Note: the PDK is modified. The flow below ran on IHP SG13G2 with a modified .lib file, in which the cells' delays, pin capacitances and power were randomly rescaled. The results are therefore not those of the original IHP SG13G2. The other PDK files (.lef, .gds, wire RC) are unchanged.

### src/rtl/wb_stage_if.sv
// MEM -> WB stage handshake and instruction payload.
// MEM drives the instruction fields; WB answers with ws_allowin.
interface wb_stage_if;
    logic        ms_valid;
    logic        ws_allowin;
    logic [31:0] ms_pc;
    logic [4:0]  ms_rd;
    logic        ms_rf_we;
    logic [1:0]  ms_wb_sel;
    logic [2:0]  ms_funct3;
    logic [31:0] ms_alu_result;

    modport master (
        output ms_valid, ms_pc, ms_rd, ms_rf_we, ms_wb_sel, ms_funct3, ms_alu_result,
        input  ws_allowin
    );

    modport slave (
        input  ms_valid, ms_pc, ms_rd, ms_rf_we, ms_wb_sel, ms_funct3, ms_alu_result,
        output ws_allowin
    );
endinterface

### src/rtl/wb_stage.sv
// RV32I writeback stage: holds one instruction, waits for load data, extends it and writes the regfile.
// Optional retire counter enabled by defining WB_RETIRE_CNT_EN.
module wb_stage #(
    parameter int          XLEN   = 32,
    parameter logic [31:0] RST_PC = 32'h0000_0000
) (
    input  logic            clk,
    input  logic            resetn,
    wb_stage_if.slave       ms,
    input  logic            data_rvalid,
    input  logic [XLEN-1:0] data_rdata,
    output logic            rf_wen,
    output logic [4:0]      rf_waddr,
    output logic [XLEN-1:0] rf_wdata,
    output logic            ws_fwd_valid,
    output logic            ws_fwd_ready,
    output logic [4:0]      ws_fwd_rd,
    output logic [XLEN-1:0] ws_fwd_data,
    output logic [XLEN-1:0] debug_wb_pc,
    output logic [63:0]     retire_cnt
);
    logic            ws_valid_reg;
    logic [XLEN-1:0] pc_reg;
    logic [4:0]      rd_reg;
    logic            rf_we_reg;
    logic [1:0]      wb_sel_reg;
    logic [2:0]      funct3_reg;
    logic [XLEN-1:0] alu_reg;
    logic            ld_done_reg;
    logic [XLEN-1:0] ld_buf_reg;

    logic            is_load;
    logic            ready_go;
    logic            allowin;
    logic            retire;
    logic            capture;
    logic [1:0]      off;
    logic [XLEN-1:0] word;
    logic [7:0]      byte_sel;
    logic [15:0]     half_sel;
    logic [XLEN-1:0] load_value;
    logic [XLEN-1:0] wb_value;

    assign is_load  = (wb_sel_reg == 2'b01);
    assign ready_go = !is_load || ld_done_reg || data_rvalid;
    assign allowin  = !ws_valid_reg || ready_go;
    assign retire   = ws_valid_reg && ready_go;
    // Only the first data beat for a held, still-waiting load is taken.
    assign capture  = ws_valid_reg && is_load && !ld_done_reg && data_rvalid;

    assign ms.ws_allowin = allowin;

    assign off  = alu_reg[1:0];
    assign word = (data_rvalid && !ld_done_reg) ? data_rdata : ld_buf_reg;

    always_comb begin
        case (off)
            2'd0:    byte_sel = word[7:0];
            2'd1:    byte_sel = word[15:8];
            2'd2:    byte_sel = word[23:16];
            default: byte_sel = word[31:24];
        endcase
        half_sel = off[1] ? word[31:16] : word[15:0];

        case (funct3_reg)
            3'b000:  load_value = {{24{byte_sel[7]}}, byte_sel};
            3'b100:  load_value = {24'd0, byte_sel};
            3'b001:  load_value = {{16{half_sel[15]}}, half_sel};
            3'b101:  load_value = {16'd0, half_sel};
            default: load_value = word;
        endcase

        case (wb_sel_reg)
            2'b01:   wb_value = load_value;
            2'b10:   wb_value = pc_reg + 32'd4;
            default: wb_value = alu_reg;
        endcase
    end

    assign rf_wen       = retire && rf_we_reg && (rd_reg != 5'd0);
    assign rf_waddr     = rd_reg;
    assign rf_wdata     = wb_value;
    assign ws_fwd_valid = ws_valid_reg && rf_we_reg && (rd_reg != 5'd0);
    // Gated by ws_valid so an empty stage never claims final data.
    assign ws_fwd_ready = ws_valid_reg && ready_go;
    assign ws_fwd_rd    = rd_reg;
    assign ws_fwd_data  = wb_value;
    assign debug_wb_pc  = pc_reg;

    always_ff @(posedge clk or negedge resetn) begin
        if (!resetn) begin
            ws_valid_reg <= 1'b0;
            pc_reg       <= RST_PC;
            rd_reg       <= 5'd0;
            rf_we_reg    <= 1'b0;
            wb_sel_reg   <= 2'b00;
            funct3_reg   <= 3'b000;
            alu_reg      <= '0;
            ld_done_reg  <= 1'b0;
            ld_buf_reg   <= '0;
        end else begin
            if (ms.ms_valid && allowin) begin
                ws_valid_reg <= 1'b1;
                pc_reg       <= ms.ms_pc;
                rd_reg       <= ms.ms_rd;
                rf_we_reg    <= ms.ms_rf_we;
                wb_sel_reg   <= ms.ms_wb_sel;
                funct3_reg   <= ms.ms_funct3;
                alu_reg      <= ms.ms_alu_result;
                ld_done_reg  <= 1'b0;
            end else begin
                if (retire)
                    ws_valid_reg <= 1'b0;
                // Keep captured data only if the instruction could not leave this cycle.
                if (capture && !retire)
                    ld_done_reg <= 1'b1;
            end
            if (capture)
                ld_buf_reg <= data_rdata;
        end
    end

`ifdef WB_RETIRE_CNT_EN
    logic [63:0] retire_cnt_reg;

    always_ff @(posedge clk or negedge resetn) begin
        if (!resetn)
            retire_cnt_reg <= 64'd0;
        else if (retire)
            retire_cnt_reg <= retire_cnt_reg + 64'd1;
    end

    assign retire_cnt = retire_cnt_reg;
`else
    assign retire_cnt = 64'd0;
`endif
endmodule

### src/flat_wrapper.sv
// flat-port wrapper written by rule: the top's interface ports become plain ports
module wb_stage_flat 
#(
    parameter int          XLEN   = 32,
    parameter logic [31:0] RST_PC = 32'h0000_0000
)
  (clk, resetn, data_rvalid, data_rdata, rf_wen, rf_waddr, rf_wdata, ws_fwd_valid, ws_fwd_ready, ws_fwd_rd, ws_fwd_data, debug_wb_pc, retire_cnt, ms_ms_valid, ms_ms_pc, ms_ms_rd, ms_ms_rf_we, ms_ms_wb_sel, ms_ms_funct3, ms_ms_alu_result, ms_ws_allowin);
  wb_stage_if ms_i ();
  input  logic clk;
  input  logic resetn;
  input  logic data_rvalid;
  input  logic [XLEN-1:0] data_rdata;
  output logic rf_wen;
  output logic [4:0] rf_waddr;
  output logic [XLEN-1:0] rf_wdata;
  output logic ws_fwd_valid;
  output logic ws_fwd_ready;
  output logic [4:0] ws_fwd_rd;
  output logic [XLEN-1:0] ws_fwd_data;
  output logic [XLEN-1:0] debug_wb_pc;
  output logic [63:0] retire_cnt;
  input wire logic [$bits(ms_i.ms_valid)-1:0] ms_ms_valid;
  input wire logic [$bits(ms_i.ms_pc)-1:0] ms_ms_pc;
  input wire logic [$bits(ms_i.ms_rd)-1:0] ms_ms_rd;
  input wire logic [$bits(ms_i.ms_rf_we)-1:0] ms_ms_rf_we;
  input wire logic [$bits(ms_i.ms_wb_sel)-1:0] ms_ms_wb_sel;
  input wire logic [$bits(ms_i.ms_funct3)-1:0] ms_ms_funct3;
  input wire logic [$bits(ms_i.ms_alu_result)-1:0] ms_ms_alu_result;
  output wire logic [$bits(ms_i.ws_allowin)-1:0] ms_ws_allowin;
  assign ms_i.ms_valid = ms_ms_valid;
  assign ms_i.ms_pc = ms_ms_pc;
  assign ms_i.ms_rd = ms_ms_rd;
  assign ms_i.ms_rf_we = ms_ms_rf_we;
  assign ms_i.ms_wb_sel = ms_ms_wb_sel;
  assign ms_i.ms_funct3 = ms_ms_funct3;
  assign ms_i.ms_alu_result = ms_ms_alu_result;
  assign ms_ws_allowin = ms_i.ws_allowin;
  wb_stage #(.XLEN(XLEN), .RST_PC(RST_PC)) u_core (.clk(clk), .resetn(resetn), .ms(ms_i), .data_rvalid(data_rvalid), .data_rdata(data_rdata), .rf_wen(rf_wen), .rf_waddr(rf_waddr), .rf_wdata(rf_wdata), .ws_fwd_valid(ws_fwd_valid), .ws_fwd_ready(ws_fwd_ready), .ws_fwd_rd(ws_fwd_rd), .ws_fwd_data(ws_fwd_data), .debug_wb_pc(debug_wb_pc), .retire_cnt(retire_cnt));
endmodule
### config.mk
export PLATFORM = ihp-sg13g2
export DESIGN_NAME = wb_stage_flat
export DESIGN_NICKNAME = d
export VERILOG_FILES = /design/src/rtl/wb_stage_if.sv /design/src/rtl/wb_stage.sv /design/src/flat_wrapper.sv
export SDC_FILE = /design/constraint.sdc
export NUM_CORES = 1
export LEC_CHECK = 0
export ABC_AREA = 1
export BUFFER_PORTS_ARGS = -buffer_cell sg13g2_buf_2
export CAP_MARGIN = 0
export CELL_PAD_IN_SITES_DETAIL_PLACEMENT = 1
export CELL_PAD_IN_SITES_GLOBAL_PLACEMENT = 1
export CORE_MARGIN = 20
export CORE_UTILIZATION = 38
export CTS_CLUSTER_DIAMETER = 30
export DETAILED_ROUTE_END_ITERATION = 7
export LIB_FILES = /design/modified/sg13g2_stdcell_typ_1p20V_25C.lib
export PLACE_DENSITY = 0.92
export SYNTH_ARGS = -nofsm -noshare
export SYNTH_HDL_FRONTEND = slang
export SYNTH_SLANG_ARGS = --single-unit
### constraint.sdc
create_clock -name clk -period 4.7 [get_ports clk]
set_input_delay 0.235 -clock clk [delete_from_list [all_inputs] [get_ports clk]]
set_output_delay 0.235 -clock clk [all_outputs]
set_load 0.02 [all_outputs]
### ihp-sg13g2_excerpts/config.mk
# Some lines of ihp-sg13g2/config.mk
# A value set with ?= is a default, which the design's own settings replace.
export DONT_USE_CELLS += \
sg13g2_lgcp_1 \
sg13g2_sighold \
sg13g2_slgcp_1 \
sg13g2_dfrbp_2
export IO_PLACER_V ?= Metal2
export IO_PLACER_H ?= Metal3
export CORE_MARGIN ?= 17.5
export PLACE_DENSITY ?= 0.65
export MIN_ROUTING_LAYER    ?= Metal2
export MAX_ROUTING_LAYER    ?= Metal5
### ihp-sg13g2_excerpts/tech.lef
# Some lines of ihp-sg13g2/lef/sg13g2_tech.lef
LAYER Metal1
  TYPE ROUTING ;
  DIRECTION HORIZONTAL ;
  PITCH 0.42 ;
  WIDTH 0.16 ;
END Metal1
LAYER Metal2
  TYPE ROUTING ;
  DIRECTION VERTICAL ;
  PITCH 0.48 ;
  WIDTH 0.20 ;
END Metal2
LAYER Metal3
  TYPE ROUTING ;
  DIRECTION HORIZONTAL ;
  PITCH 0.42 ;
  WIDTH 0.20 ;
END Metal3
LAYER Metal4
  TYPE ROUTING ;
  DIRECTION VERTICAL ;
  PITCH 0.48 ;
  WIDTH 0.20 ;
END Metal4
LAYER Metal5
  TYPE ROUTING ;
  DIRECTION HORIZONTAL ;
  PITCH 0.42 ;
  WIDTH 0.20 ;
END Metal5
# Some lines of ihp-sg13g2/lef/sg13g2_stdcell.lef
SITE CoreSite
  CLASS CORE ;
  SIZE 0.48 BY 3.78 ;
END CoreSite
### ihp-sg13g2_excerpts/setRC.tcl
# Some lines of ihp-sg13g2/setRC.tcl
# Resistance in kohm and capacitance in pF, per um of wire. Final timing uses extracted values instead.
set_layer_rc -layer Metal2 -resistance 2.53519E-03 -capacitance 1.69121E-04
set_layer_rc -layer Metal3 -resistance 1.54329E-03 -capacitance 1.82832E-04
set_layer_rc -layer Metal4 -resistance 6.31424E-04 -capacitance 1.66454E-04
set_layer_rc -layer Metal5 -resistance 6.84051E-04 -capacitance 8.57431E-05
set_wire_rc -signal -resistance 2.07259E-03 -capacitance 1.73072E-04
set_wire_rc -clock -resistance 2.48603E-03 -capacitance 1.44812E-04
### ihp-sg13g2_excerpts/modified/cells.lib
/* modified .lib (not the original values) */
/* Excerpt of the modified library that the flow read. Cells: for some kinds of gate, the type with
   the most total area after synthesis of the first run. Some cells of the worst setup path after
   synthesis of the first run are included. Delay tables are given for some arcs of that path, cut
   to the rows and columns near its slews and loads. Further tables are examples, with their first
   few index points only. Everything else is left out. */
/* /design/modified/sg13g2_stdcell_typ_1p20V_25C.lib (modified) */
library (sg13g2_stdcell_typ_1p20V_25C) {
  delay_model : table_lookup;
  capacitive_load_unit (1,pf);
  leakage_power_unit : "1pW";
  time_unit : "1ns";
  voltage_unit : "1V";
  nom_voltage : 1.2;
  power_lut_template (POWER_7x7ds1) {
    variable_1 : input_transition_time;
    variable_2 : total_output_net_capacitance;
  }
  lu_table_template (TIMING_DELAY_7x7ds1) {
    variable_1 : input_net_transition;
    variable_2 : total_output_net_capacitance;
  }
  power_lut_template (passive_POWER_7x1ds1) {
    variable_1 : input_transition_time;
  }
  cell (sg13g2_a21oi_1) {
    area : 9.072;
    cell_leakage_power : 212.927;
    pin (Y) {
      direction : "output";
      function : "!((A1*A2)+B1)";
      timing () {
        related_pin : "A1";
        timing_sense : negative_unate;
        timing_type : combinational;
        cell_rise (TIMING_DELAY_7x7ds1) {
          index_1 ("0.0186, 0.0966");
          index_2 ("0.001, 0.0234, 0.039");
          values ( \
            "0.0652052, 0.248397, 0.373543", \
            "0.10098, 0.293515, 0.41925" \
          );
        }
      }
    }
    pin (A1) {
      direction : "input";
      capacitance : 0.00250155;
    }
    pin (A2) {
      direction : "input";
      capacitance : 0.00253108;
    }
    pin (B1) {
      direction : "input";
      capacitance : 0.00238898;
    }
  }
  cell (sg13g2_buf_1) {
    area : 7.2576;
    cell_leakage_power : 125.761;
    pin (X) {
      direction : "output";
      function : "A";
      timing () {
        related_pin : "A";
        timing_sense : positive_unate;
        timing_type : combinational;
        cell_rise (TIMING_DELAY_7x7ds1) {
          index_1 ("0.0186, 0.0966, 0.174");
          index_2 ("0.001, 0.0234");
          values ( \
            "0.0516889, 0.119928", \
            "0.0862933, 0.155197", \
            "0.10794, 0.17761" \
          );
        }
      }
      internal_power () {
        related_pin : "A";
        rise_power (POWER_7x7ds1) {
          index_1 ("0.0186, 0.0966");
          index_2 ("0.001, 0.0234");
          values ( \
            "0.00400009, 0.00428709", \
            "0.00381013, 0.00404538" \
          );
        }
      }
    }
    pin (A) {
      direction : "input";
      capacitance : 0.00192388;
    }
  }
  cell (sg13g2_dfrbpq_1) {
    area : 48.9888;
    cell_leakage_power : 597.304;
    pin (Q) {
      direction : "output";
      function : "IQ";
      timing () {
        related_pin : "CLK";
        timing_sense : non_unate;
        timing_type : rising_edge;
        cell_rise (TIMING_DELAY_7x7ds1) {
          index_1 ("0.0186, 0.0966");
          index_2 ("0.001, 0.0234, 0.039");
          values ( \
            "0.303245, 0.429819, 0.513852", \
            "0.376133, 0.503822, 0.58808" \
          );
        }
      }
    }
    pin (CLK) {
      direction : "input";
      capacitance : 0.0026035;
      internal_power () {
        rise_power (passive_POWER_7x1ds1) {
          index_1 ("0.0186, 0.0966, 0.174");
          values ( \
            "0.00773276, 0.00746235, 0.00748083" \
          );
        }
      }
    }
    pin (D) {
      direction : "input";
      capacitance : 0.00133444;
    }
    pin (RESET_B) {
      direction : "input";
      capacitance : 0.00478146;
    }
    ff (IQ,IQN) {
      clear : "RESET_B'";
      clocked_on : "CLK";
      next_state : "D";
    }
  }
  cell (sg13g2_inv_1) {
    area : 5.4432;
    cell_leakage_power : 93.8748;
    pin (Y) {
      direction : "output";
      function : "!(A)";
      timing () {
        related_pin : "A";
        timing_sense : negative_unate;
        timing_type : combinational;
        cell_rise (TIMING_DELAY_7x7ds1) {
          index_1 ("0.0186, 0.0966");
          index_2 ("0.001, 0.0234");
          values ( \
            "0.0252946, 0.104423", \
            "0.0489951, 0.156676" \
          );
        }
      }
    }
    pin (A) {
      direction : "input";
      capacitance : 0.00329757;
    }
  }
  cell (sg13g2_mux2_1) {
    area : 18.144;
    cell_leakage_power : 298.07;
    pin (X) {
      direction : "output";
      function : "(!S*A0)+(S*A1)";
      timing () {
        related_pin : "A0";
        timing_sense : positive_unate;
        timing_type : combinational;
        cell_rise (TIMING_DELAY_7x7ds1) {
          index_1 ("0.0186, 0.0966");
          index_2 ("0.001, 0.0234, 0.039");
          values ( \
            "0.149304, 0.282764, 0.366653", \
            "0.216419, 0.350508, 0.434579" \
          );
        }
      }
      internal_power () {
        related_pin : "S";
        rise_power (POWER_7x7ds1) {
          index_1 ("0.0186, 0.0966");
          index_2 ("0.001, 0.0234, 0.039");
          values ( \
            "0.00907677, 0.00945737, 0.00948487", \
            "0.00898543, 0.00934673, 0.00940513" \
          );
        }
      }
    }
    pin (A0) {
      direction : "input";
      capacitance : 0.00289177;
    }
    pin (A1) {
      direction : "input";
      capacitance : 0.00299999;
    }
    pin (S) {
      direction : "input";
      capacitance : 0.00525232;
    }
  }
  cell (sg13g2_nand2_1) {
    area : 7.2576;
    cell_leakage_power : 117.806;
    pin (Y) {
      direction : "output";
      function : "!(A*B)";
    }
    pin (A) {
      direction : "input";
      capacitance : 0.00300137;
    }
    pin (B) {
      direction : "input";
      capacitance : 0.00309724;
    }
  }
  cell (sg13g2_nand2_2) {
    area : 10.8864;
    pin (Y) {
      direction : "output";
      function : "!(A*B)";
      timing () {
        related_pin : "B";
        timing_sense : negative_unate;
        timing_type : combinational;
        cell_fall (TIMING_DELAY_7x7ds1) {
          index_1 ("0.174, 0.3294, 0.6408");
          index_2 ("0.001, 0.0468");
          values ( \
            "0.0869933, 0.248095", \
            "0.107548, 0.311806", \
            "0.134253, 0.41141" \
          );
        }
      }
    }
    pin (A) {
      direction : "input";
      capacitance : 0.00581528;
    }
    pin (B) {
      direction : "input";
      capacitance : 0.00594166;
    }
  }
  cell (sg13g2_nand3_1) {
    area : 9.072;
    pin (Y) {
      direction : "output";
      function : "!(A*B*C)";
      timing () {
        related_pin : "A";
        timing_sense : negative_unate;
        timing_type : combinational;
        cell_fall (TIMING_DELAY_7x7ds1) {
          index_1 ("0.0186, 0.0966, 0.174");
          index_2 ("0.001, 0.0234");
          values ( \
            "0.0540334, 0.221699", \
            "0.0853873, 0.26701", \
            "0.105329, 0.310365" \
          );
        }
      }
    }
    pin (A) {
      direction : "input";
      capacitance : 0.00299496;
    }
    pin (B) {
      direction : "input";
      capacitance : 0.00312987;
    }
    pin (C) {
      direction : "input";
      capacitance : 0.00309834;
    }
  }
  cell (sg13g2_nor2b_1) {
    area : 9.072;
    cell_leakage_power : 310.014;
    pin (Y) {
      direction : "output";
      function : "!(A+!B_N)";
    }
    pin (A) {
      direction : "input";
      capacitance : 0.00342047;
    }
    pin (B_N) {
      direction : "input";
      capacitance : 0.00265114;
    }
  }
  cell (sg13g2_nor2b_2) {
    area : 12.7008;
    pin (Y) {
      direction : "output";
      function : "!(A+!B_N)";
      timing () {
        related_pin : "A";
        timing_sense : negative_unate;
        timing_type : combinational;
        cell_rise (TIMING_DELAY_7x7ds1) {
          index_1 ("0.0186, 0.0966, 0.174, 0.3294");
          index_2 ("0.001, 0.0468");
          values ( \
            "0.0460829, 0.250377", \
            "0.0769579, 0.303365", \
            "0.0925548, 0.353733", \
            "0.114227, 0.440496" \
          );
        }
      }
    }
    pin (A) {
      direction : "input";
      capacitance : 0.00663583;
    }
    pin (B_N) {
      direction : "input";
      capacitance : 0.00313615;
    }
  }
  cell (sg13g2_o21ai_1) {
    area : 9.072;
    cell_leakage_power : 219.087;
    pin (Y) {
      direction : "output";
      function : "!((A1+A2)*B1)";
      timing () {
        related_pin : "A1";
        timing_sense : negative_unate;
        timing_type : combinational;
        cell_rise (TIMING_DELAY_7x7ds1) {
          index_1 ("0.0186, 0.0966");
          index_2 ("0.001, 0.0234");
          values ( \
            "0.116973, 0.391347", \
            "0.16686, 0.448056" \
          );
        }
      }
    }
    pin (A1) {
      direction : "input";
      capacitance : 0.00316926;
    }
    pin (A2) {
      direction : "input";
      capacitance : 0.00314016;
    }
    pin (B1) {
      direction : "input";
      capacitance : 0.00301705;
    }
  }
  cell (sg13g2_tielo) {
    area : 7.2576;
    cell_leakage_power : 78.0948;
    pin (L_LO) {
      direction : "output";
      function : "0";
    }
  }
  cell (sg13g2_xnor2_1) {
    area : 14.5152;
    cell_leakage_power : 237.616;
    pin (Y) {
      direction : "output";
      function : "!(A^B)";
      timing () {
        related_pin : "A";
        timing_sense : non_unate;
        timing_type : combinational;
        cell_rise (TIMING_DELAY_7x7ds1) {
          index_1 ("0.0186, 0.0966, 0.174");
          index_2 ("0.001, 0.0234, 0.039");
          values ( \
            "0.097369, 0.333683, 0.494661", \
            "0.146669, 0.391264, 0.552893", \
            "0.177294, 0.440997, 0.604023" \
          );
        }
      }
    }
    pin (A) {
      direction : "input";
      capacitance : 0.00640884;
    }
    pin (B) {
      direction : "input";
      capacitance : 0.00580067;
    }
  }
}
# results with the modified .lib
* After elaboration in Yosys (flattened, before gate mapping)
Cells that the tools add are included.
** Storage, ports and cells
- Bits in registers :: 109
- Bits in latches :: 0
- RAM bits :: 0
- Memory bits (read-only) :: 0
- Memories kept :: 0
** Operators by class
- Add/subtract/negate cells :: 1
- Multiply operators :: 0
- Div/mod/pow operators :: 0
- Order comparisons :: 0
- Eq/ne operators :: 7
- Shifts and indexed selects :: 0
- Multiplexer cells :: 9
- Bitwise operators :: 0
- Reductions and logical operators :: 23
** Operator list (number)
- case mux 32 bit (4 select lines) :: 1
- case mux 32 bit (2 select lines) :: 1
- adder 32 x 3 -> 32 bit (second input constant) :: 1
- 2-to-1 mux 32 bit :: 1
- case mux 8 bit (3 select lines) :: 1
- 2-to-1 mux 16 bit :: 1
- logical AND 1 bit :: 11
- == test 3 bit (second input constant) :: 2
- nonzero test 5 bit :: 1
- == test 2 x 1 -> 1 bit (second input constant) :: 2
- == test 2 bit (second input constant) :: 2
- logical NOT 1 bit :: 4
- 2-to-1 mux 1 bit :: 4
- nonzero test 2 bit :: 2
- == test 3 x 1 -> 1 bit (second input constant) :: 1
- logical NOT 3 bit :: 1
- logical OR 1 bit :: 3
- logical NOT 2 bit :: 1

* Longest topological paths before layout
Gate-level depths: netlist of the first run.
- Depth after elaboration :: 9
- Gate-level depth with buffers :: 19

* Least setup slack after synthesis of the first run
OpenSTA, ideal clock, no wires.
- Path kind :: register to output
- Start :: register u_core.pc_reg[3], in the netlist u_core.debug_wb_pc[3]
- End :: output port ws_fwd_data[31]
- Arrival time :: 3.841 ns
- Setup slack :: 0.624 ns
- Cell stages (with the launch flop) :: 20
- Buffers on the path :: 1
- Cell sequence :: dfrbpq_1 > nand2_2 > nor2b_2 > nand4_1 > nor2b_2 > nand4_1 > nor2b_2 > nand4_1 > nor2b_2 > nand4_1 > nor2b_2 > nand4_1 > nor2b_2 > nand4_1 > nor2b_2 > nand3_1 > nand2b_2 > nand3_1 > nand2_1 > buf_1
** On the way
- Word-level cells in the longest chain between the ends :: 2
** Ends and longest elaborated chain
- start, declared :: RTL line wb_stage.sv:23 : logic [XLEN-1:0] pc_reg;
- start signal, assigned :: RTL line wb_stage.sv:104 : pc_reg <= ms.ms_pc;
- adder 32 x 3 -> 32 bit :: RTL line wb_stage.sv:75 : 2'b10: wb_value = pc_reg + 32'd4;
- case mux 32 bit (2 select lines) :: RTL line wb_stage.sv:73 : case (wb_sel_reg)
- end, declared :: RTL line flat_wrapper.sv:19 : output logic [XLEN-1:0] ws_fwd_data;
Every way passes these cells.

* Worst setup path after layout of the first run
Ends and elaborated chain as after synthesis.

* The excerpt's cells in the synthesized netlist of the first run
** Cells by type
- dfrbpq_1 :: number 109, area of all instances 5339.8 um2
- mux2_1 :: number 86, area of all instances 1560.4 um2
- buf_1 :: number 139, area of all instances 1008.8 um2
- nand2_1 :: number 102, area of all instances 740.3 um2
- nand3_1 :: number 65, area of all instances 589.7 um2
- a21oi_1 :: number 44, area of all instances 399.2 um2
- o21ai_1 :: number 37, area of all instances 335.7 um2
- inv_1 :: number 37, area of all instances 201.4 um2
- nor2b_1 :: number 19, area of all instances 172.4 um2
- nor2b_2 :: number 7, area of all instances 88.9 um2
- xnor2_1 :: number 1, area of all instances 14.5 um2
- nand2_2 :: number 1, area of all instances 10.9 um2
- tielo :: number 1, area of all instances 7.3 um2
- types not in the excerpt (11) :: number 125, area of all instances 1238.0 um2
- total :: number 773, area of all instances 11707.0 um2

* Slew, load and delay along the worst setup path after synthesis of the first run
OpenSTA, ideal clock, no wires.
** Start of the path
- Path kind :: register to output
- Launch clock arrival :: 0.0000 ns
** Arc by arc
- dfrbpq_1 :: arc CLK->Q, edges rise->rise, slew at the input 0.0000 ns, fanout 4, load 0.0316 pF, arc delay 0.4562 ns, output arrival 0.4562 ns
- nand2_2 :: arc B->Y, edges rise->fall, slew at the input 0.2636 ns, fanout 3, load 0.0124 pF, arc delay 0.1453 ns, output arrival 0.6016 ns
- nor2b_2 :: arc A->Y, edges fall->rise, slew at the input 0.1035 ns, fanout 4, load 0.0124 pF, arc delay 0.1357 ns, output arrival 0.7373 ns
- nand4_1 :: arc A->Y, edges rise->fall, slew at the input 0.1231 ns, fanout 3, load 0.0125 pF, arc delay 0.2310 ns, output arrival 0.9683 ns
- nor2b_2 :: arc A->Y, edges fall->rise, slew at the input 0.2447 ns, fanout 4, load 0.0124 pF, arc delay 0.1751 ns, output arrival 1.1434 ns
- nand4_1 :: arc A->Y, edges rise->fall, slew at the input 0.1534 ns, fanout 3, load 0.0125 pF, arc delay 0.2435 ns, output arrival 1.3869 ns
- nor2b_2 :: arc A->Y, edges fall->rise, slew at the input 0.2447 ns, fanout 4, load 0.0124 pF, arc delay 0.1751 ns, output arrival 1.5620 ns
- nand4_1 :: arc A->Y, edges rise->fall, slew at the input 0.1534 ns, fanout 3, load 0.0125 pF, arc delay 0.2435 ns, output arrival 1.8055 ns
- nor2b_2 :: arc A->Y, edges fall->rise, slew at the input 0.2447 ns, fanout 4, load 0.0124 pF, arc delay 0.1751 ns, output arrival 1.9806 ns
- nand4_1 :: arc A->Y, edges rise->fall, slew at the input 0.1534 ns, fanout 3, load 0.0125 pF, arc delay 0.2435 ns, output arrival 2.2241 ns
- nor2b_2 :: arc A->Y, edges fall->rise, slew at the input 0.2447 ns, fanout 4, load 0.0124 pF, arc delay 0.1751 ns, output arrival 2.3992 ns
- nand4_1 :: arc A->Y, edges rise->fall, slew at the input 0.1534 ns, fanout 3, load 0.0125 pF, arc delay 0.2435 ns, output arrival 2.6427 ns
- nor2b_2 :: arc A->Y, edges fall->rise, slew at the input 0.2447 ns, fanout 4, load 0.0124 pF, arc delay 0.1751 ns, output arrival 2.8178 ns
- nand4_1 :: arc A->Y, edges rise->fall, slew at the input 0.1534 ns, fanout 3, load 0.0125 pF, arc delay 0.2435 ns, output arrival 3.0613 ns
- nor2b_2 :: arc A->Y, edges fall->rise, slew at the input 0.2447 ns, fanout 4, load 0.0124 pF, arc delay 0.1751 ns, output arrival 3.2365 ns
- nand3_1 :: arc A->Y, edges rise->fall, slew at the input 0.1534 ns, fanout 2, load 0.0088 pF, arc delay 0.1689 ns, output arrival 3.4054 ns
- nand2b_2 :: arc B->Y, edges fall->rise, slew at the input 0.1580 ns, fanout 1, load 0.0030 pF, arc delay 0.0623 ns, output arrival 3.4677 ns
- nand3_1 :: arc A->Y, edges rise->fall, slew at the input 0.0510 ns, fanout 1, load 0.0030 pF, arc delay 0.0822 ns, output arrival 3.5499 ns
- nand2_1 :: arc A->Y, edges fall->rise, slew at the input 0.0697 ns, fanout 2, load 0.0220 pF, arc delay 0.1350 ns, output arrival 3.6849 ns
- buf_1 :: arc A->X, edges rise->rise, slew at the input 0.1346 ns, fanout 1, load 0.0200 pF, arc delay 0.1557 ns, output arrival 3.8406 ns
** End of the path
- Arrival time :: 3.8406 ns
- Required time :: 4.4650 ns
- Setup slack :: 0.6244 ns

# results with the modified .lib
==> metrics, run 1 <==
status=finished with violations; failing checks=fanout limit; Die Footprint=46500 um2; pin count of the biggest net entering global routing=17; Max H-tree Level=4; max-fanout violation count=1; area grow syn2layout=24.3%; Via Count=5874; Detail Route Metal4 WL=773 um; PortBufs=220; die width=216 um; nets@finish=1131; initial antenna violation count=0; Global Route Usage Sum=9.56%; Die Ht=216 um; CTS Hold Bufs=0; Highest Clock Rate=226 MHz; final hold vios=0; CORE AREA=29800 um2; Mapped Area=11700 um2; Syn. warnings=1; crit start category=register; Ant. Diodes=0; sequential area share after synthesis=45.6%; share of layout cells above drive strength 1=25.0%; pwr dens=168 nW/um2; Power Total=2.45 mW; part of the cycle the worst path needs=93.9%; drt drc=0; # IOs=285; maximum vdd drop=6.09 mV; Netlist cell types=24; tapcell count=0; GRT Residual Overflow=0; Post-Place Cells=989; FF+latch count, synth=109; syn avg cell area=15.1 um2; kind of critical path=reg2out; Final Skew=0.00284 ns; maximum fanout along the worst path=4; Clock Latency Late Sink=0.29 ns; initial core utilization=39.3%; per-cell routed wire length=33.3 um; clk buf depth=2; Worst-Margin Slew=0.615 ns; TritonCTS buffer count=17; first-pass GRT wire length=48600 um; post-layout min period=4.42 ns; vias in the first global route=6297; Initial DRC Count=358; Max-Cap Viols=0; setup violators final=0; relative slew slack=75.5%; post-route insts no fill=1021; WL final=34000 um; clock sinks=109; max layer used=Metal5; WL Metal2=18300 um; Slew Viols, Final=0; CTS root buffer=buf_8; Clk pin slew, worst setup/hold paths=0.03 ns; Final ANT Viol Nets=0; Hold Path Class=in2reg; setup TNS=0 ns; Metal3 WL=14900 um; Mapped Cells=773; DR vias/cell=5.75; CTS tree=done; Worst EP required=4.47 ns; static leakage=1250 nW; CP arrival=4.18 ns; DRT Pass-1 Iters=4; RD Place Congestion=0.605; DP Wirelength=28700 um; row count=45; Setup crit end kind=output port
[final cells by class]
| cell class | instances | area (um2) |
|---|---|---|
| Clock buffer | 20 | 793 |
| Fill cell | 2131 | 15200 |
| Inverter | 37 | 201 |
| Multi-Input combinational cell | 486 | 5140 |
| Sequential cell | 109 | 5340 |
| Tie cell | 64 | 464 |
| Timing Repair Buffer | 305 | 2620 |
[metrics by stage]
stage / instance area [um2] / hold WS [ns] / setup WS (ns) / utilization, %
after floorplan: 12200 / 0.414 / 0.624 / -
after global placement: 13700 / 0.497 / 0.335 / 45.9
after detailed placement: 13700 / 0.502 / -0.156 / 45.9
after CTS: 14500 / 0.174 / 0.0524 / 48.7
after global routing: 14600 / 0.170 / -0.0708 / 48.8
final: 14600 / 0.192 / 0.285 / 48.8
[cells by family after synthesis]
kind of cell / Yosys count / share of synthesized area, %
compound gates: 117 / 9.64
xor+xnor: 1 / 0.124
buf+inv: 177 / 10.5
flops: 109 / 45.6
mux: 87 / 13.5
other cells: 1 / 0.0620
simple gates: 281 / 20.6
[synthesized netlist by cell type]
library cell / instances / area, um2
buf_1: 139 / 1010
dfrbpq_1: 109 / 5340
nand2_1: 102 / 740
mux2_1: 86 / 1560
nand3_1: 65 / 590
nand2b_1: 47 / 426
a21oi_1: 44 / 399
inv_1: 37 / 201
o21ai_1: 37 / 336
a22oi_1: 34 / 369
nor2_1: 20 / 145
nor2b_1: 19 / 172
nand3b_1: 10 / 127
nand4_1: 7 / 76.2
nor2b_2: 7 / 88.9
a21o_1: 2 / 25.4
buf_4: 1 / 14.5
mux2_2: 1 / 20.0
nand2_2: 1 / 10.9
nand2b_2: 1 / 14.5
nor3_1: 1 / 9.07
nor4_1: 1 / 10.9
tielo: 1 / 7.26
xnor2_1: 1 / 14.5
[layout by cell type, fill, tap and decap left out, types with 20 or more instances in the layout]
master    instances
buf_2           225
dfrbpq_1        109
nand2_1         102
mux2_1           86
buf_1            80
nand3_1          65
tielo            64
nand2b_1         47
a21oi_1          44
inv_1            37
o21ai_1          37
a22oi_1          34
nor2_1           20
[worst max-delay path, cell delays in order (launching register included)]
cell	delay [ns]
dfrbpq_1	0.41
nand2_2	0.13
nor2b_2	0.16
nand4_1	0.16
buf_2	0.13
nor2b_2	0.13
nand4_1	0.15
buf_2	0.13
nor2b_2	0.12
nand4_1	0.15
buf_2	0.14
nor2b_2	0.13
nand4_1	0.17
buf_2	0.13
nor2b_2	0.15
nand4_1	0.24
nor2b_2	0.17
nand4_1	0.15
buf_2	0.15
nor2b_2	0.15
nand3_1	0.19
nand2b_2	0.08
nand3_1	0.13
nand2_1	0.10
buf_2	0.13
[routing by layer]
metal   vias up  track usage, %
Metal1     3037               -
Metal3      112            15.1
Metal5        -               0
Metal4        2           0.211
Metal2     2723            23.9
[where the power goes]
part / total, mW / internal [mW] / switching (mW)
Sequential: 1.11 / 1.03 / 0.0826
Clock: 0.624 / 0.372 / 0.251
Combinational: 0.712 / 0.255 / 0.457
Total: 2.45 / 1.65 / 0.791
[final timing paths]
kind | from | cells after the start | end | slack (ns)
setup / recovery | u_core.debug_wb_pc[3]$_DFFE_PN0P_ | 24 | ws_fwd_data[31] | 0.28
hold / removal | ms_ms_funct3[1] | 3 | u_core.funct3_reg[1]$_DFFE_PN0P_ | 0.19
setup reg to reg | u_core.wb_sel_reg[0]$_DFFE_PN0P_ | 8 | u_core.alu_reg[3]$_DFFE_PN0P_ | 1.62
hold reg to reg | u_core.ld_buf_reg[14]$_DFFE_PN0P_ | 2 | u_core.ld_buf_reg[14]$_DFFE_PN0P_ | 0.57
max in group asynchronous | resetn | 5 | u_core.ld_buf_reg[4]$_DFFE_PN0P_ | 3.30
min in group asynchronous | resetn | 1 | u_core.debug_wb_pc[21]$_DFFE_PN0P_ | 0.28
[repair_timing]
item | in CTS | in global routing
pin swaps | 1 | 0
setup buffers | 6 | 6
setup endpoints to repair | 10 | 8
gates resized for setup | 0 | 0
Note: power is estimated with default switching activity, not from simulation.
==> run 2, diff against run 1 <==
Settings changed: CELL_PAD_IN_SITES_GLOBAL_PLACEMENT 1 to 2, CORE_UTILIZATION 38 to 31, PLACE_DENSITY 0.92 to 0.93.
# results with the modified .lib
==> run 2 against run 1 <==
The run still ends with fanout limit unresolved. Critical path type unchanged. Combinational power fell by 0.7%. Routed wire length down 0.15%. Fmax rose by 3.0%. Critical path depth is the same. Power shrank 0.26%.
==> metrics, run 2 (same netlist as run 1, synthesis figures left out) <==
Global Route Usage Sum=7.98%; Hold Crit Depth=3; Slew Viols, Final=0; DRT Pass-1 Iters=4; Initial DRC Count=186; crit start category=register; Max-Cap Viols=0; maximum vdd drop=3.92 mV; drt drc=0; clk buf depth=2; Power Total=2.44 mW; # IOs=285; NetSw=0.784 mW; Die Ht=234 um; switching share of total power=32.1%; share of layout cells above drive strength 1=25.1%; nets@finish=1130; GRT Residual Overflow=0; RSZ-0062 raised after global routing=false; Final Skew=0.00769 ns; relative slew slack=77.5%; DR vias/cell=5.61; Fillers=2645; CTS tree=done; DP Wirelength=28800 um; RD Place Congestion=0.598; initial core utilization=31.9%; CP arrival=4.05 ns; TritonCTS buffer count=17; final instance area=14600 um2; hold_ws=0.199 ns; row count=50; Die Footprint=54900 um2; Highest Clock Rate=233 MHz; setup violators final=0; number of gates resized after CTS=0; Ant. Diodes=0; Hold Path Class=in2reg; PortBufs=220; per-cell routed wire length=33.3 um; first-pass GRT wire length=48200 um; CTS root buffer=buf_8; tapcell count=0; setup TNS=0 ns; Via Count=5720; Final ANT Viol Nets=0; WL final=34000 um; initial antenna violation count=0; max-fanout violation count=1; Setup crit end kind=output port; kind of critical path=reg2out; Int Pwr=1.65 mW; Clock Latency Late Sink=0.29 ns; maximum fanout along the worst path=4; part of the cycle the worst path needs=91.2%; vias in the first global route=6245; status=finished with violations; most common cell after layout, fill and taps aside=buf_2; die width=234 um; pwr dens=168 nW/um2; failing checks=fanout limit; Worst-Margin Slew=0.563 ns; clock share of power=25.6%; final hold vios=0; R2R depth=8; area grow syn2layout=24.3%; static leakage=1840 nW; post-layout min period=4.29 ns; Max H-tree Level=4; clock sinks=109; commonest non-fill, non-tap cells in the layout=buf_2 (226), dfrbpq_1 (109), nand2_1 (102), mux2_1 (86), buf_1 (78); Sequential Power Share=45.4%; dpl cell area=13700 um2; pin count of the biggest net entering global routing=17; Worst EP required=4.47 ns; final core occ=39.7%; CORE AREA=36700 um2; power share of the combinational group=29.0%; Clk pin slew, worst setup/hold paths=0.03 ns
## run 2: cell count changes in the layout (fill, tap and decap cells not counted)
cell | before | now
buf_2 | 225 | 226
buf_1 | 80 | 78
## run 2: path summary, 6_finish.rpt
| kind | to | slack [ns] | start |
|---|---|---|---|
| max | rf_wdata[31] | 0.41 | u_core.debug_wb_pc[3]$_DFFE_PN0P_ |
| min | u_core.funct3_reg[1]$_DFFE_PN0P_ | 0.20 | ms_ms_funct3[1] |
| max reg2reg | u_core.alu_reg[4]$_DFFE_PN0P_ | 2.01 | u_core.wb_sel_reg[0]$_DFFE_PN0P_ |
| min reg2reg | u_core.ld_buf_reg[0]$_DFFE_PN0P_ | 0.58 | u_core.ld_buf_reg[0]$_DFFE_PN0P_ |
| max in group asynchronous | u_core.alu_reg[7]$_DFFE_PN0P_ | 3.20 | resetn |
| min in group asynchronous | u_core.debug_wb_pc[28]$_DFFE_PN0P_ | 0.33 | resetn |
## run 2: metrics by stage
stage	setup slack, ns	cells
final	0.413	1020
after global routing	0.0586	1020
after CTS	0.104	1015
after detailed placement	0.112	991
after global placement	0.284	991
after floorplan	0.624	836
## run 2: cell type report
| type | instances | area (um2) | area share (%) |
|---|---|---|---|
| Timing Repair Buffer | 304 | 2620 | 18.0 |
| Tie cell | 64 | 464 | 3.19 |
| Inverter | 37 | 201 | 1.38 |
| Multi-Input combinational cell | 486 | 5140 | 35.3 |
| Clock buffer | 20 | 793 | 5.45 |
| Sequential cell | 109 | 5340 | 36.7 |
## run 2: power by group through the flow
| stage | Sequential (mW) | Combinational, mW | Clock (mW) |
|---|---|---|---|
| global placement | 1.11 | 0.695 | 0 |
| detailed placement | 1.12 | 0.707 | 0 |
| global route | 1.12 | 0.774 | 0.671 |
| CTS | 1.11 | 0.711 | 0.638 |
| floorplan | 1.11 | 0.445 | 0 |
| finish | 1.11 | 0.707 | 0.625 |
## run 2: per-layer routing
layer / track usage [%] / share of wire [%] / wire length (um) / up-vias
Metal5: 0 / 0.14 / 48 / -
Metal3: 13.9 / 47 / 16100 / 78
Metal2: 18.5 / 51 / 17200 / 2619
Metal1: - / - / - / 3020
Metal4: 0 / 1.8 / 601 / 3
## run 2: timing repair
| action | CTS | global route |
|---|---|---|
| setup endpoints to repair | 8 | 8 |
| setup buffers | 4 | 5 |
| pin swaps | 0 | 0 |
| hold buffers | 0 | 0 |
## run 2: worst max-delay path, stage by stage, from the launching register on
cell and delay (ns):
dfrbpq_1 0.41, nand2_2 0.13, nor2b_2 0.15, nand4_1 0.14, buf_2 0.13, nor2b_2 0.13
nand4_1 0.15, buf_2 0.13, nor2b_2 0.13, nand4_1 0.15, buf_2 0.14, nor2b_2 0.12
nand4_1 0.13, buf_2 0.13, nor2b_2 0.13, nand4_1 0.27, nor2b_2 0.21, nand4_1 0.16
buf_2 0.13, nor2b_2 0.12, nand3_1 0.18, nand2b_2 0.07, nand3_1 0.09, nand2_1 0.07
buf_2 0.13
==> run 3, diff against run 2 <==
Settings changed: CORE_UTILIZATION 31 to 28, PLACE_DENSITY 0.93 to 0.89.
Clock period 4.7 ns to 3.49 ns, I/O delays scaled along.
# results with the modified .lib
==> run 3 against run 2 <==
Power is 38% higher. Clock power is 43% higher. The flow finishes with violations (fanout limit, setup timing). Worst setup slack worse by 0.85 ns. Register-to-register slack worse by 1.6 ns. Sequential power is 34% higher. Worst hold slack worse by 0.057 ns. Clock skew is 0.0055 ns lower. Core utilization is 3.2 points lower. Global-route usage is 0.30 points lower. Highest routed layer is now Metal4. Non-clock buffer count is 22 higher. Critical path type unchanged.
==> metrics, run 3 (same netlist as run 1, synthesis figures left out) <==
status=finished with violations; failing checks=fanout limit, setup timing; Highest Clock Rate=254 MHz; Max-Cap Viols=0; maximum fanout along the worst path=4; drt drc=0; most common cell after layout, fill and taps aside=buf_2; crit start category=register; Setup crit end kind=output port; part of the cycle the worst path needs=113%; WL final=35200 um; Initial DRC Count=259; Fillers=2947; final core occ=36.5%; critical path depth=22; static leakage=2170 nW; clk buf depth=2; worst reg2reg startpoint=u_core.wb_sel_reg[0]$_DFFE_PN0P_; RSZ-0062 raised after global routing=true; relative slew slack=80.2%; pwr dens=226 nW/um2; kind of critical path=reg2out; clock sinks=109; Clk pin slew, worst setup/hold paths=0.03 ns; per-cell routed wire length=33.4 um; initial antenna violation count=0; Reg area=5350 um2; Ant. Diodes=0; DRT Pass-1 Iters=4; CP arrival=3.76 ns; area of the multi-input gates=5160 um2; CTS tree=done; max-fanout violation count=1; area grow syn2layout=27.4%; post-layout min period=3.93 ns; CORE AREA=40900 um2; # IOs=285; Clock Latency Late Sink=0.29 ns; PortBufs=220; first-pass GRT wire length=50300 um; nets@finish=1152; tapcell count=0; cell mode on critical path=nor2b_2; Metal3 WL=16600 um; Slew Viols, Final=0; CP Cell Sequence=nand2_2 -> nor2b_2 -> nand4_1 -> nor2b_2 -> nand4_1 -> nor2b_2 -> nand4_1 -> buf_2 -> nor2b_2 -> nand4_1 -> buf_2 -> nor2b_2 -> nand4_1 -> nor2b_2 -> nand4_1 -> nor2b_2 -> buf_1 -> inv_2 -> nand2b_1 -> nand3_1 -> nand2_2 -> buf_8; DP Wirelength=29400 um; Die Footprint=59800 um2; Detail Route Metal4 WL=892 um; Global Route Usage Sum=7.69%; Power Total=3.37 mW; Hold Crit Depth=3; DR vias/cell=5.58; final setup margin=-0.441 ns; TritonCTS buffer count=17; Worst-Margin Slew=0.497 ns; commonest non-fill, non-tap cells in the layout=buf_2 (220), buf_1 (112), dfrbpq_1 (106), nand2_1 (96), mux2_1 (86); HP Start=ms_ms_alu_result[1]; max layer used=Metal4; Die Ht=244 um; Via Count=5883; Hold Path Class=in2reg; delay-heaviest family, CP=simple AND/OR/NAND/NOR gates; Max H-tree Level=4; slowest CP cell=dfrbpq_2; vias in the first global route=6524; hold endpoint=u_core.alu_reg[1]$_DFFE_PN0P_; maximum vdd drop=3.89 mV; CTS root buffer=buf_8; pin count of the biggest net entering global routing=17; Largest stage delay, worst path=0.36 ns; R2R depth=7; die width=244 um; final hold vios=0; RD Place Congestion=0.603; Final Skew=0.00218 ns; initial core utilization=28.6%; FF-to-FF setup slack=0.45 ns; setup violators final=12; Final ANT Viol Nets=0; row count=53; critical path buffer and inverter count=5; share of layout cells above drive strength 1=25.4%; GRT Residual Overflow=0; Worst EP required=3.32 ns; reg-to-reg critical path endpoint=u_core.alu_reg[28]$_DFFE_PN0P_; WL Metal2=17700 um
run 3: how the worst max path moves through the flow:
stage / startpoint / end / slack, ns
6_report: u_core.debug_wb_pc[2]$_DFFE_PN0P_ / rf_wdata[29] / -0.44
5_1_grt: u_core.debug_wb_pc[2]$_DFFE_PN0P_ / rf_wdata[29] / -0.79
4_1_cts: u_core.debug_wb_pc[3]$_DFFE_PN0P_ / rf_wdata[31] / -0.24
3_5_place_dp: u_core.debug_wb_pc[3]$_DFFE_PN0P_ / rf_wdata[31] / -0.25
3_3_place_gp: u_core.debug_wb_pc[3]$_DFFE_PN0P_ / rf_wdata[31] / -0.13
2_1_floorplan: u_core.debug_wb_pc[2]$_DFFE_PN0P_ / ws_fwd_data[31] / -0.37
run 3: metrics by stage:
step	hold slack (ns)	setup TNS, ns	setup WS, ns	cell area [um2]	instances
floorplan	0.354	-2.02	-0.374	12200	836
global placement	0.432	-0.500	-0.125	13800	1000
detailed placement	0.453	-1.40	-0.254	13800	1000
CTS	0.126	-2.44	-0.244	14900	1052
global route	0.117	-9.24	-0.794	14900	1054
finish	0.141	-3.58	-0.441	14900	1054
run 3: final cells by class:
class                   count  area share, %
multi-input cells         486           34.6
clock buffers              32           5.90
flip-flops and latches    109           35.8
inverters                  37           1.37
tie cells                  64           3.11
repair buffers            326           19.2
run 3: where the power goes:
group          internal [mW]  total, mW  switching [mW]
clock                  0.528      0.891           0.361
combinational          0.364      0.989           0.625
sequential              1.38       1.49           0.104
run 3: worst register-to-register path, delay by kind of cell, from the launching register on:
kind / cells / stage delay [ns]
and+or+nand+nor: 4 / 1.37
buffers and inverters: 2 / 0.60
muxes: 1 / 0.42
DFF: 1 / 0.40
run 3: routing by layer:
layer,up-vias,GRT usage (%)
Metal4,0,0.199
Metal1,3087,-
Metal3,94,13.3
Metal2,2702,17.7
Metal5,-,0
run 3: timing repair:
item | in CTS | in global routing
pin swaps | 4 | 5
gates resized for setup | 9 | 6
setup buffers | 20 | 9
hold buffers | 0 | 0
setup endpoints to repair | 16 | 52
hold endpoints to repair | 0 | 0
